[src/rtl/fb_pkg.sv]
// Shared constants and state encoding for the frame-buffer write scheduler.
package fb_pkg;

    localparam int FB_WIDTH  = 800;
    localparam int FB_HEIGHT = 600;
    localparam int FB_PIXELS = FB_WIDTH * FB_HEIGHT;
    localparam int ADDR_W    = 19;
    localparam int DATA_W    = 6;
    localparam int SCAN_W    = 12;

    typedef enum logic [1:0] {
        IDLE  = 2'd0,
        SWEEP = 2'd1,
        DRAIN = 2'd2,
        PIXEL = 2'd3
    } fb_state_e;

endpackage

[src/rtl/fb_write_sched_if.sv]
// Single-pixel write request channel between the game logic and the scheduler.
interface fb_write_sched_if;
    import fb_pkg::*;

    // px_req is raised with px_addr/px_data stable and held until a one-cycle
    // px_ack; the request is consumed on the cycle px_ack is high.
    logic              px_req;
    logic [ADDR_W-1:0] px_addr;
    logic [DATA_W-1:0] px_data;
    logic              px_ack;

    modport master (output px_req, output px_addr, output px_data, input px_ack);
    modport slave  (input px_req, input px_addr, input px_data, output px_ack);

endinterface

[src/rtl/fb_align_pipe.sv]
// DEPTH-stage delay of {valid, addr} that lines sweep addresses up with the
// colour generator output; the final write enable also folds in the gate.
module fb_align_pipe
    import fb_pkg::*;
#(
    parameter int DEPTH = 1
) (
    input  logic              CLK,
    input  logic              rst_n,
    input  logic              in_valid,
    input  logic [ADDR_W-1:0] in_addr,
    input  logic              gate,
    output logic              out_valid,
    output logic              out_wen,
    output logic [ADDR_W-1:0] out_addr
);

    logic [DEPTH-1:0]  v_q;
    logic [ADDR_W-1:0] a_q [DEPTH];
    logic              wen_q;

    logic [DEPTH:0]    v_chain;
    logic [ADDR_W-1:0] a_chain [DEPTH+1];

    always_comb begin
        v_chain    = {v_q, in_valid};
        a_chain[0] = in_addr;
        for (int i = 0; i < DEPTH; i++) begin
            a_chain[i+1] = a_q[i];
        end
    end

    always_ff @(posedge CLK) begin
        if (!rst_n) begin
            v_q   <= '0;
            wen_q <= 1'b0;
            for (int i = 0; i < DEPTH; i++) begin
                a_q[i] <= '0;
            end
        end else begin
            for (int i = 0; i < DEPTH; i++) begin
                v_q[i] <= v_chain[i];
                a_q[i] <= a_chain[i];
            end
            // Gate is sampled on the edge that launches the write.
            wen_q <= v_chain[DEPTH-1] & gate;
        end
    end

    assign out_valid = v_q[DEPTH-1];
    assign out_wen   = wen_q;
    assign out_addr  = a_q[DEPTH-1];

endmodule

[src/rtl/fb_write_sched.sv]
// Frame-buffer port A scheduler: full raster refill sweeps with colour
// alignment, interleaved with single-pixel writes while idle.
module fb_write_sched
    import fb_pkg::*;
#(
    parameter int WIDTH     = FB_WIDTH,
    parameter int HEIGHT    = FB_HEIGHT,
    parameter int COLOR_LAT = 1
) (
    input  logic              CLK,
    input  logic              rst_n,
    input  logic              frame_req,
    input  logic              enable,
    fb_write_sched_if.slave   px,
    output logic [SCAN_W-1:0] scan_x,
    output logic [SCAN_W-1:0] scan_y,
    input  logic [DATA_W-1:0] color_in,
    output logic              fb_wen,
    output logic [ADDR_W-1:0] fb_addr,
    output logic [DATA_W-1:0] fb_din,
    output logic              busy,
    output logic              frame_done,
    output fb_state_e         state_dbg
);

    localparam logic [SCAN_W-1:0] X_LAST = SCAN_W'(WIDTH - 1);
    localparam logic [SCAN_W-1:0] Y_LAST = SCAN_W'(HEIGHT - 1);
    localparam logic [ADDR_W-1:0] PIX_N  = ADDR_W'(WIDTH * HEIGHT);
    localparam int                DRW    = (COLOR_LAT > 1) ? $clog2(COLOR_LAT) : 1;
    localparam logic [DRW-1:0]    DR_LAST = DRW'(COLOR_LAT - 1);

    fb_state_e         state_q, state_d;
    logic              pending_q, pending_d;
    logic [SCAN_W-1:0] x_q, x_d, y_q, y_d;
    logic [ADDR_W-1:0] addr_q, addr_d;
    logic              issue_q, issue_d;
    logic [DRW-1:0]    drain_q, drain_d;
    logic [ADDR_W-1:0] pxa_q, pxa_d;
    logic [DATA_W-1:0] pxd_q, pxd_d;
    logic              px_wen_q, px_wen_d;
    logic              done_q, done_d;

    logic              slot_valid, slot_wen;
    logic [ADDR_W-1:0] slot_addr;

    always_ff @(posedge CLK) begin
        if (!rst_n) begin
            state_q   <= IDLE;
            pending_q <= 1'b0;
            x_q       <= '0;
            y_q       <= '0;
            addr_q    <= '0;
            issue_q   <= 1'b0;
            drain_q   <= '0;
            pxa_q     <= '0;
            pxd_q     <= '0;
            px_wen_q  <= 1'b0;
            done_q    <= 1'b0;
        end else begin
            state_q   <= state_d;
            pending_q <= pending_d;
            x_q       <= x_d;
            y_q       <= y_d;
            addr_q    <= addr_d;
            issue_q   <= issue_d;
            drain_q   <= drain_d;
            pxa_q     <= pxa_d;
            pxd_q     <= pxd_d;
            px_wen_q  <= px_wen_d;
            done_q    <= done_d;
        end
    end

    always_comb begin
        state_d   = state_q;
        pending_d = pending_q;
        x_d       = x_q;
        y_d       = y_q;
        addr_d    = addr_q;
        issue_d   = 1'b0;
        drain_d   = drain_q;
        pxa_d     = pxa_q;
        pxd_d     = pxd_q;
        px_wen_d  = 1'b0;
        done_d    = 1'b0;
        unique case (state_q)
            IDLE: begin
                if (frame_req || pending_q) begin
                    state_d   = SWEEP;
                    pending_d = 1'b0;
                    x_d       = '0;
                    y_d       = '0;
                    addr_d    = '0;
                    issue_d   = 1'b1;
                end else if (px.px_req) begin
                    state_d  = PIXEL;
                    pxa_d    = px.px_addr;
                    pxd_d    = px.px_data;
                    px_wen_d = enable && (px.px_addr < PIX_N);
                end
            end
            SWEEP: begin
                pending_d = pending_q | frame_req;
                if (x_q == X_LAST && y_q == Y_LAST) begin
                    state_d = DRAIN;
                    drain_d = '0;
                end else begin
                    // Address is a running count, so y*WIDTH+x needs no multiplier.
                    issue_d = 1'b1;
                    addr_d  = addr_q + 1'b1;
                    if (x_q == X_LAST) begin
                        x_d = '0;
                        y_d = y_q + 1'b1;
                    end else begin
                        x_d = x_q + 1'b1;
                    end
                end
            end
            DRAIN: begin
                pending_d = pending_q | frame_req;
                if (drain_q == DR_LAST) begin
                    state_d = IDLE;
                    done_d  = 1'b1;
                end else begin
                    drain_d = drain_q + 1'b1;
                end
            end
            PIXEL: begin
                pending_d = pending_q | frame_req;
                state_d   = IDLE;
            end
            default: state_d = IDLE;
        endcase
    end

    fb_align_pipe #(.DEPTH(COLOR_LAT)) u_align (
        .CLK       (CLK),
        .rst_n     (rst_n),
        .in_valid  (issue_q),
        .in_addr   (addr_q),
        .gate      (enable),
        .out_valid (slot_valid),
        .out_wen   (slot_wen),
        .out_addr  (slot_addr)
    );

    assign scan_x     = x_q;
    assign scan_y     = y_q;
    assign busy       = (state_q == SWEEP) || (state_q == DRAIN);
    assign frame_done = done_q;
    assign state_dbg  = state_q;
    assign px.px_ack  = (state_q == PIXEL);

    // The pipe is empty before PIXEL can be entered, so the two write sources
    // never overlap. color_in comes straight from the generator's own register.
    assign fb_wen  = slot_wen | px_wen_q;
    assign fb_addr = (state_q == PIXEL) ? pxa_q : (slot_valid ? slot_addr : '0);
    assign fb_din  = (state_q == PIXEL) ? pxd_q : (slot_valid ? color_in : '0);

endmodule

[src/flat_wrapper.sv]
// flat-port wrapper written by rule: the top's interface ports become plain ports
module fb_write_sched_flat import fb_pkg::*;
#(
    parameter int WIDTH     = FB_WIDTH,
    parameter int HEIGHT    = FB_HEIGHT,
    parameter int COLOR_LAT = 1
)
  (CLK, rst_n, frame_req, enable, scan_x, scan_y, color_in, fb_wen, fb_addr, fb_din, busy, frame_done, state_dbg, px_px_req, px_px_addr, px_px_data, px_px_ack);
  fb_write_sched_if px_i ();
  input  logic CLK;
  input  logic rst_n;
  input  logic frame_req;
  input  logic enable;
  output logic [SCAN_W-1:0] scan_x;
  output logic [SCAN_W-1:0] scan_y;
  input  logic [DATA_W-1:0] color_in;
  output logic fb_wen;
  output logic [ADDR_W-1:0] fb_addr;
  output logic [DATA_W-1:0] fb_din;
  output logic busy;
  output logic frame_done;
  output fb_state_e state_dbg;
  input wire logic [$bits(px_i.px_req)-1:0] px_px_req;
  input wire logic [$bits(px_i.px_addr)-1:0] px_px_addr;
  input wire logic [$bits(px_i.px_data)-1:0] px_px_data;
  output wire logic [$bits(px_i.px_ack)-1:0] px_px_ack;
  assign px_i.px_req = px_px_req;
  assign px_i.px_addr = px_px_addr;
  assign px_i.px_data = px_px_data;
  assign px_px_ack = px_i.px_ack;
  fb_write_sched #(.WIDTH(WIDTH), .HEIGHT(HEIGHT), .COLOR_LAT(COLOR_LAT)) u_core (.CLK(CLK), .rst_n(rst_n), .frame_req(frame_req), .enable(enable), .px(px_i), .scan_x(scan_x), .scan_y(scan_y), .color_in(color_in), .fb_wen(fb_wen), .fb_addr(fb_addr), .fb_din(fb_din), .busy(busy), .frame_done(frame_done), .state_dbg(state_dbg));
endmodule
[config.mk]
export PLATFORM = asap7
export DESIGN_NAME = fb_write_sched_flat
export DESIGN_NICKNAME = d
export VERILOG_FILES = /design/src/rtl/fb_pkg.sv /design/src/rtl/fb_write_sched_if.sv /design/src/rtl/fb_align_pipe.sv /design/src/rtl/fb_write_sched.sv /design/src/flat_wrapper.sv
export SDC_FILE = /design/constraint.sdc
export NUM_CORES = 1
export LEC_CHECK = 0
export BUFFER_PORTS_ARGS = -buffer_cell BUFx4_ASAP7_75t_R
export CORE_MARGIN = 1.2
export CORE_UTILIZATION = 24
export CORNER = BC
export CTS_BUF_LIST = BUFx2_ASAP7_75t_R
export DETAILED_ROUTE_END_ITERATION = 10
export GPL_TIMING_DRIVEN = 0
export PLACE_DENSITY = 0.44
export REMOVE_ABC_BUFFERS = 1
export SLEW_MARGIN = 20
export SYNTH_ARGS = -nofsm -noshare
export SYNTH_HDL_FRONTEND = slang
export SYNTH_SLANG_ARGS = --single-unit
[constraint.sdc]
# times in ps, capacitances in fF
create_clock -name CLK -period 230 [get_ports CLK]
set_input_delay 11.5 -clock CLK [delete_from_list [all_inputs] [get_ports CLK]]
set_output_delay 11.5 -clock CLK [all_outputs]
set_load 1 [all_outputs]
==> run metrics, run 1 <==
slew at the pin closest to its max-slew limit 151.2 ps; Clock Sinks 95; cell with the largest stage delay on the worst path DFFHQNx1; Distinct cells, synth 40; Hold Crit Class in2reg; crit-path most repeated cell OR5x2; Seq/Total Area, Yosys 42.04%; unrepaired setup endpoints after global routing true; Async SR Flop Fraction 0%; Placer Congestion 0.5025; num ports 91; setup slack after placement -61.30 ps; Final Hold Viols 0; CP max FO 8; Setup crit end kind flip-flop; H-tree depth 3; Total Power 1.303 mW; Final Util 33.19%; vias in the first global route 4975; fin. max-slew vios 0; cell count after synthesis 505; Worst setup startpoint u_core.scan_x[0]$_SDFFE_PN0P_; critical path arrival 287 ps; Worst path max stage delay 50 ps; Post-DP Area 76.59 um2; crit-path cells OR5x2 > OR5x2 > BUFx3 > OR2x6 > NOR3x2 > AND5x1 > AO21x1; min Tclk post-route 243.6 ps; Layout fillers 1272; maximum number of pins on one net before global-route repair 64; Max Cap Violations 0; clock root cell BUFx2; cell area after synthesis 65.90 um2; Final Cycle Share 105.9%; DR WL/cell 1.999 um; CTS Buf Count 9; Syn. warnings 1; most used flip-flop cell after synthesis DFFHQNx1; clk buf depth 2; cell area after layout 88.85 um2; Crit path max-delay family simple AND/OR/NAND/NOR gates; crit start category flip-flop; count leader, synth DFFHQNx1; RR Startpoint u_core.scan_x[0]$_SDFFE_PN0P_; diodes inserted 0; area share of the largest cell type after synthesis 42.04%; vias per cell 6.304; Worst-path clk slew 37 ps; CP required 273 ps; Syn Area/Cell 0.1305 um2; Lkg Pwr 59.83 nW; clock latency on the worst-skew pair 53 ps; Bufs and invs on worst path 1; Clock Skews 5.394 ps; area leader, netlist DFFHQNx1; first-pass GRT wire length 2.584 mm; synth top area cells DFFHQNx1 42%, OA211x2 6.9%, OAI21x1 6.4%, OR3x1 5.3%, NAND2x1 4.4%; Final ANT Viol Nets 0; Core Area 267.7 um2; failing checks negative setup slack; status finished with violations; Starting Density 24.62%; kind of critical path reg2reg; total number of vias 5188; Chip Height 18.97 um; row count 60; FF+latch count, synth 95; fin nets 734; 1st-iter DRT viols 73; drt first pass iters 6; Final Setup Violations 35; worst vdd rail ir drop 3716 uV; layout cell share with drive strength beyond 1 49.64%; CTS tree built; final wirelength 1.645 mm; synth cell count leaders 95 x DFFHQNx1, 52 x INVx1, 40 x OR3x1, 39 x OA211x2, 36 x OAI21x1; Area Growth Syn to Fin 34.82%; Final WS setup -13.55 ps; GRT Total Usage 5.523%; port bufs 90; DIE WIDTH 18.97 um; highest clock rate 4106 MHz; die area 359.9 um2; hpwl dp 1.052 mm; power density cells 14660 nW/um2; DR DRC count 0; total grt overflow 0; Hold Crit Start px_px_addr[6]; Rel. slew slack 52.77%
[per-stage QoR]
step	instances	hold WS [ps]	TNS (ps)
finish	823	5.106	-243.2
global route	823	0.04651	-425.5
CTS	800	0.7718	-240.8
detailed placement	687	31.07	-2744
global placement	686	30.84	-4776
floorplan	476	10.96	-1412
[kinds of logic (layout without fill, tap and decap cells)]
family / Yosys count / count (layout) / share of synthesized area, %
AND/OR/NAND/NOR: 193 / 195 / 28.12
AO/OA/AOI/OAI: 129 / 131 / 21.31
flip-flops: 95 / 95 / 42.04
buffers and inverters: 82 / 276 / 7.080
XOR/XNOR: 6 / 6 / 1.460
[sequential cells by signal, indices dropped and copies added (netlist names)]
signal / count
u_core.issue_q: 1
u_core.pending_q: 1
u_core.scan_x: 12
u_core.frame_done: 1
u_core.state_dbg: 2
u_core.u_align.out_wen: 1
u_core.u_align.out_valid: 1
u_core.px_wen_q: 1
u_core.u_align.a_q: 19
u_core.scan_y: 12
u_core.pxd_q: 6
u_core.addr_q: 19
u_core.pxa_q: 19
[routing by layer]
| layer | track usage (%) | vias up | part of all wire [%] | wire (um) |
|---|---|---|---|---|
| M6 | 0 | 0 | 0 | 0 |
| M5 | 1.073 | 0 | 1.8 | 30 |
| M7 | 0 | - | 0 | 0 |
| M3 | 10.67 | 231 | 47 | 770 |
| M4 | 2.203 | 35 | 7.2 | 119 |
| M2 | 12.97 | 2781 | 44 | 725 |
| M1 | - | 2141 | - | - |
[cell type report]
cell class / instances / area [um2] / share of cell area [%]
clock buffers: 10 / 0.7290 / 0.8205
clock inverters: 6 / 0.6561 / 0.7384
well taps: 120 / 3.499 / 3.938
multi-input cells: 332 / 34.55 / 38.89
repair buffers: 207 / 19.03 / 21.41
flip-flops and latches: 95 / 27.77 / 31.26
inverters: 53 / 2.610 / 2.937
[final timing paths]
path / end / cells after the start / slack, ps
setup / recovery: u_core.scan_y[4]$_SDFFE_PN0P_ / 7 / -14
hold / removal: u_core.pxa_q[6]$_SDFFE_PN0P_ / 4 / 5
setup reg to reg: u_core.scan_y[4]$_SDFFE_PN0P_ / 7 / -14
hold reg to reg: u_core.u_align.a_q[0][12]$_SDFF_PN0_ / 1 / 40
[placed cells by master (no fill, tap or decap), types with 3 or more instances in the layout]
cell type	instances
OR2x2	9
NOR3x2	3
NOR3x1	3
AO21x1	27
OAI21x1	36
OA211x2	39
NAND2x1	32
AOI21x1	3
BUFx4	90
BUFx2	89
AND2x2	21
OR5x2	3
OR5x1	4
AND4x1	9
DFFHQNx1	90
BUFx3	28
OA21x2	16
XNOR2x2	5
NOR2x1	19
AND3x1	26
DFFHQNx2	5
INVx1	51
OR3x1	39
AO21x2	6
OR4x1	9
BUFx6f	9
[worst reg2reg max path, stage by stage (launching register included)]
cell      delay (ps)
DFFHQNx1          50
OR5x2             42
OR5x2             39
BUFx3             18
OR2x6             22
NOR3x2            17
AND5x1            34
AO21x1            12
[repair_timing]
item                                    4_1_cts  5_1_grt
setup buffers                                34        3
endpoints found under the setup margin       72       67
resized for setup                            21        5
hold buffers                                 59       20
cloned                                        4        0
pin swaps                                    34       16
endpoints found under the hold margin        30       20
[power breakdown]
group / internal [mW] / total [mW] / switching [mW]
logic: 0.158 / 0.291 / 0.133
registers: 0.657 / 0.681 / 0.0239
clock network: 0.0847 / 0.330 / 0.246
(Power assumes the default switching activity.)
==> run 2: changes to the inputs <==
--- a/config.mk
+++ b/config.mk
@@ -17,4 +17,6 @@
 export SLEW_MARGIN = 20
 export SYNTH_ARGS = -nofsm -noshare
 export SYNTH_HDL_FRONTEND = slang
+export SYNTH_HIERARCHICAL = 1
+export SYNTH_MINIMUM_KEEP_SIZE = 0
 export SYNTH_SLANG_ARGS = --single-unit
==> run metrics, run 2 <==
status completed; Syn Area/Cell 0.1203 um2; clock root cell BUFx2; synth cell count leaders 103 x INVx1, 95 x DFFHQNx1, 48 x AO21x1, 41 x AND3x1; min Tclk post-route 227.5 ps; layout cell share with drive strength beyond 1 44.35%; fin nets 730; clk buf depth 2; cell area after layout 84.52 um2; die area 367.9 um2; adder-cell share of the synthesized area 0%; maximum number of pins on one net before global-route repair 77; highest clock rate 4396 MHz; Starting Density 24.52%; Max Cap Violations 0; Bufs and invs on worst path 0; vias per cell 6.317; fin. max-slew vios 0; CP required 272 ps; area leader, netlist DFFHQNx1; H-tree depth 3; total number of vias 5186; slew at the pin closest to its max-slew limit 121.4 ps; Final ANT Viol Nets 0; synth top area cells DFFHQNx1 41%, INVx1 6.7%, AO21x1 6.2%, OA211x2 5.7%, AND3x1 5.3%; count leader, synth INVx1; largest registers u_core/addr_q x19, u_core/pxa_q x19, u_core/u_align/a_q x19; num ports 91; FF+latch count, synth 95; post-synthesis simple-gate area fraction 26.23%; crit start category flip-flop; Placer Congestion 0.5293; Worst path max stage delay 57 ps; clock latency on the worst-skew pair 52 ps; Seq/Total Area, Yosys 40.98%; most common cell after layout, fill and taps aside INVx1; multi-input combinational cell area 33.04 um2; Distinct cells, synth 30; area share of the largest cell type after synthesis 40.98%; main combinational cell family by area after synthesis simple AND/OR/NAND/NOR gates; Crit path max-delay family simple AND/OR/NAND/NOR gates; Final Hold Viols 0; Lkg Pwr 57.85 nW; Setup crit end kind flip-flop; total grt overflow 0; DIE WIDTH 19.18 um; Clock Skews 4.969 ps; cell count after synthesis 562; Routed M3 length 741 um; CTS Buf Count 9; critical path arrival 270 ps; CP max FO 8; final hold slack 4.263 ps; DR WL M4 99 um; Final Setup Violations 0; Layout fillers 1295; Hold Crit Class in2reg; Post-DP Area 77.67 um2; M2 WL 716 um; Clock Sinks 95; post-synthesis xor/xnor area fraction 0.4745%; Async SR Flop Fraction 0%; hpwl dp 1.077 mm; cell area after synthesis 67.59 um2; DR WL/cell 1.957 um; cell with the largest stage delay on the worst path DFFHQNx2; Compound-Gate Fraction of Synth Area 21.70%; DR DRC count 0; worst vdd rail ir drop 2895 uV; Max Used Layer M5; CTS tree built; Syn. warnings 34; Core Area 275.7 um2; vias in the first global route 5048; row count 61; final wirelength 1.607 mm; FF+latch area 27.80 um2; unrepaired setup endpoints after global routing true; most used flip-flop cell after synthesis DFFHQNx1; Worst-path clk slew 36 ps; kind of critical path reg2reg; crit-path cells OR3x1 > OR5x1 > OR4x2 > AO21x2 > AO21x1 > NAND2x1; Rel. slew slack 62.06%; GRT Total Usage 5.341%; Chip Height 19.18 um; Area Growth Syn to Fin 25.04%; most frequent cells in the layout 100 x INVx1, 90 x BUFx4, 88 x DFFHQNx1; diodes inserted 0; first-pass GRT wire length 2.530 mm; 1st-iter DRT viols 89; drt first pass iters 3; power density cells 14670 nW/um2; Final Cycle Share 98.91%; port bufs 90
## run 2: changes by cell type after synthesis, moves of 10 or more
| cell | change |
|---|---|
| AND2x2 | +10 |
| AND3x1 | +15 |
| OA21x2 | +10 |
| AO21x1 | +19 |
| OR3x1 | -21 |
| INVx1 | +51 |
| OAI21x1 | -28 |
| OR2x2 | +23 |
| NOR2x1 | -10 |
| NAND2x1 | -12 |
## run 2: metal layers
metal | vias to the layer above | GRT usage, %
M7 | - | 0
M6 | 0 | 0
M5 | 0 | 1.605
M4 | 45 | 1.836
M3 | 202 | 10.29
M2 | 2791 | 12.43
M1 | 2148 | -
## run 2: per-stage QoR
stage          setup WS [ps]  util, %  std cells  power (mW)  setup TNS, ps
2_1_floorplan         -14.52        -        529      0.8524         -408.7
3_3_place_gp          -75.79    28.17        741      0.9280          -2943
3_5_place_dp          -73.34    28.17        741      0.9284          -2942
4_1_cts              -0.1784    30.36        815       1.244        -0.1961
5_1_grt               -4.545    30.66        821       1.283         -21.53
6_report               2.498    30.66        821       1.240              0
## run 2: cell families after synthesis
group,after synthesis
and+or+nand+nor,192
DFF,95
AOI/OAI and AO/OA,137
buffers and inverters,136
xor gates and xnor gates,2
## run 2: what timing repair did
item / in CTS / in global routing
cloned: 1 / 1
setup endpoints to repair: 85 / 30
setup buffers: 21 / 5
hold endpoints to repair: 30 / 0
pin swaps: 9 / 6
hold buffers: 36 / 0
gates resized for setup: 21 / 7
## run 2: path summary, 6_finish.rpt
path	end	cells past startpoint	slack (ps)	startpoint
worst max register to register	u_core/addr_q[9]$_SDFFE_PN0P_	6	2	u_core/scan_y[0]$_SDFFE_PN0P_
worst max-delay path	u_core/addr_q[9]$_SDFFE_PN0P_	6	2	u_core/scan_y[0]$_SDFFE_PN0P_
worst min-delay path	u_core/state_dbg[0]$_SDFFE_PN0P_	5	4	px_px_req
worst min register to register	u_core/u_align/out_valid$_SDFF_PN0_	2	42	u_core/issue_q$_SDFF_PN0_
## run 2: worst reg2reg max path, stage delays in order (launching register included)
cell      delay [ps]
DFFHQNx2          57
OR3x1             28
OR5x1             31
OR4x2             39
AO21x2            33
AO21x1            23
NAND2x1            8
## run 2: power by group
group | internal, mW | total, mW | switching [mW]
registers | 0.656 | 0.665 | 0.00838
clock network | 0.0696 | 0.296 | 0.226
logic | 0.136 | 0.279 | 0.144
## run 2: layout make-up
type,count,share of cell area [%]
inverter,103,5.520
timing repair inverter,1,0.1208
timing repair buffer,152,16.80
multi-input combinational,332,39.09
sequential,95,32.90
tap,122,4.209
clock inverter,7,0.5865
clock buffer,9,0.7763
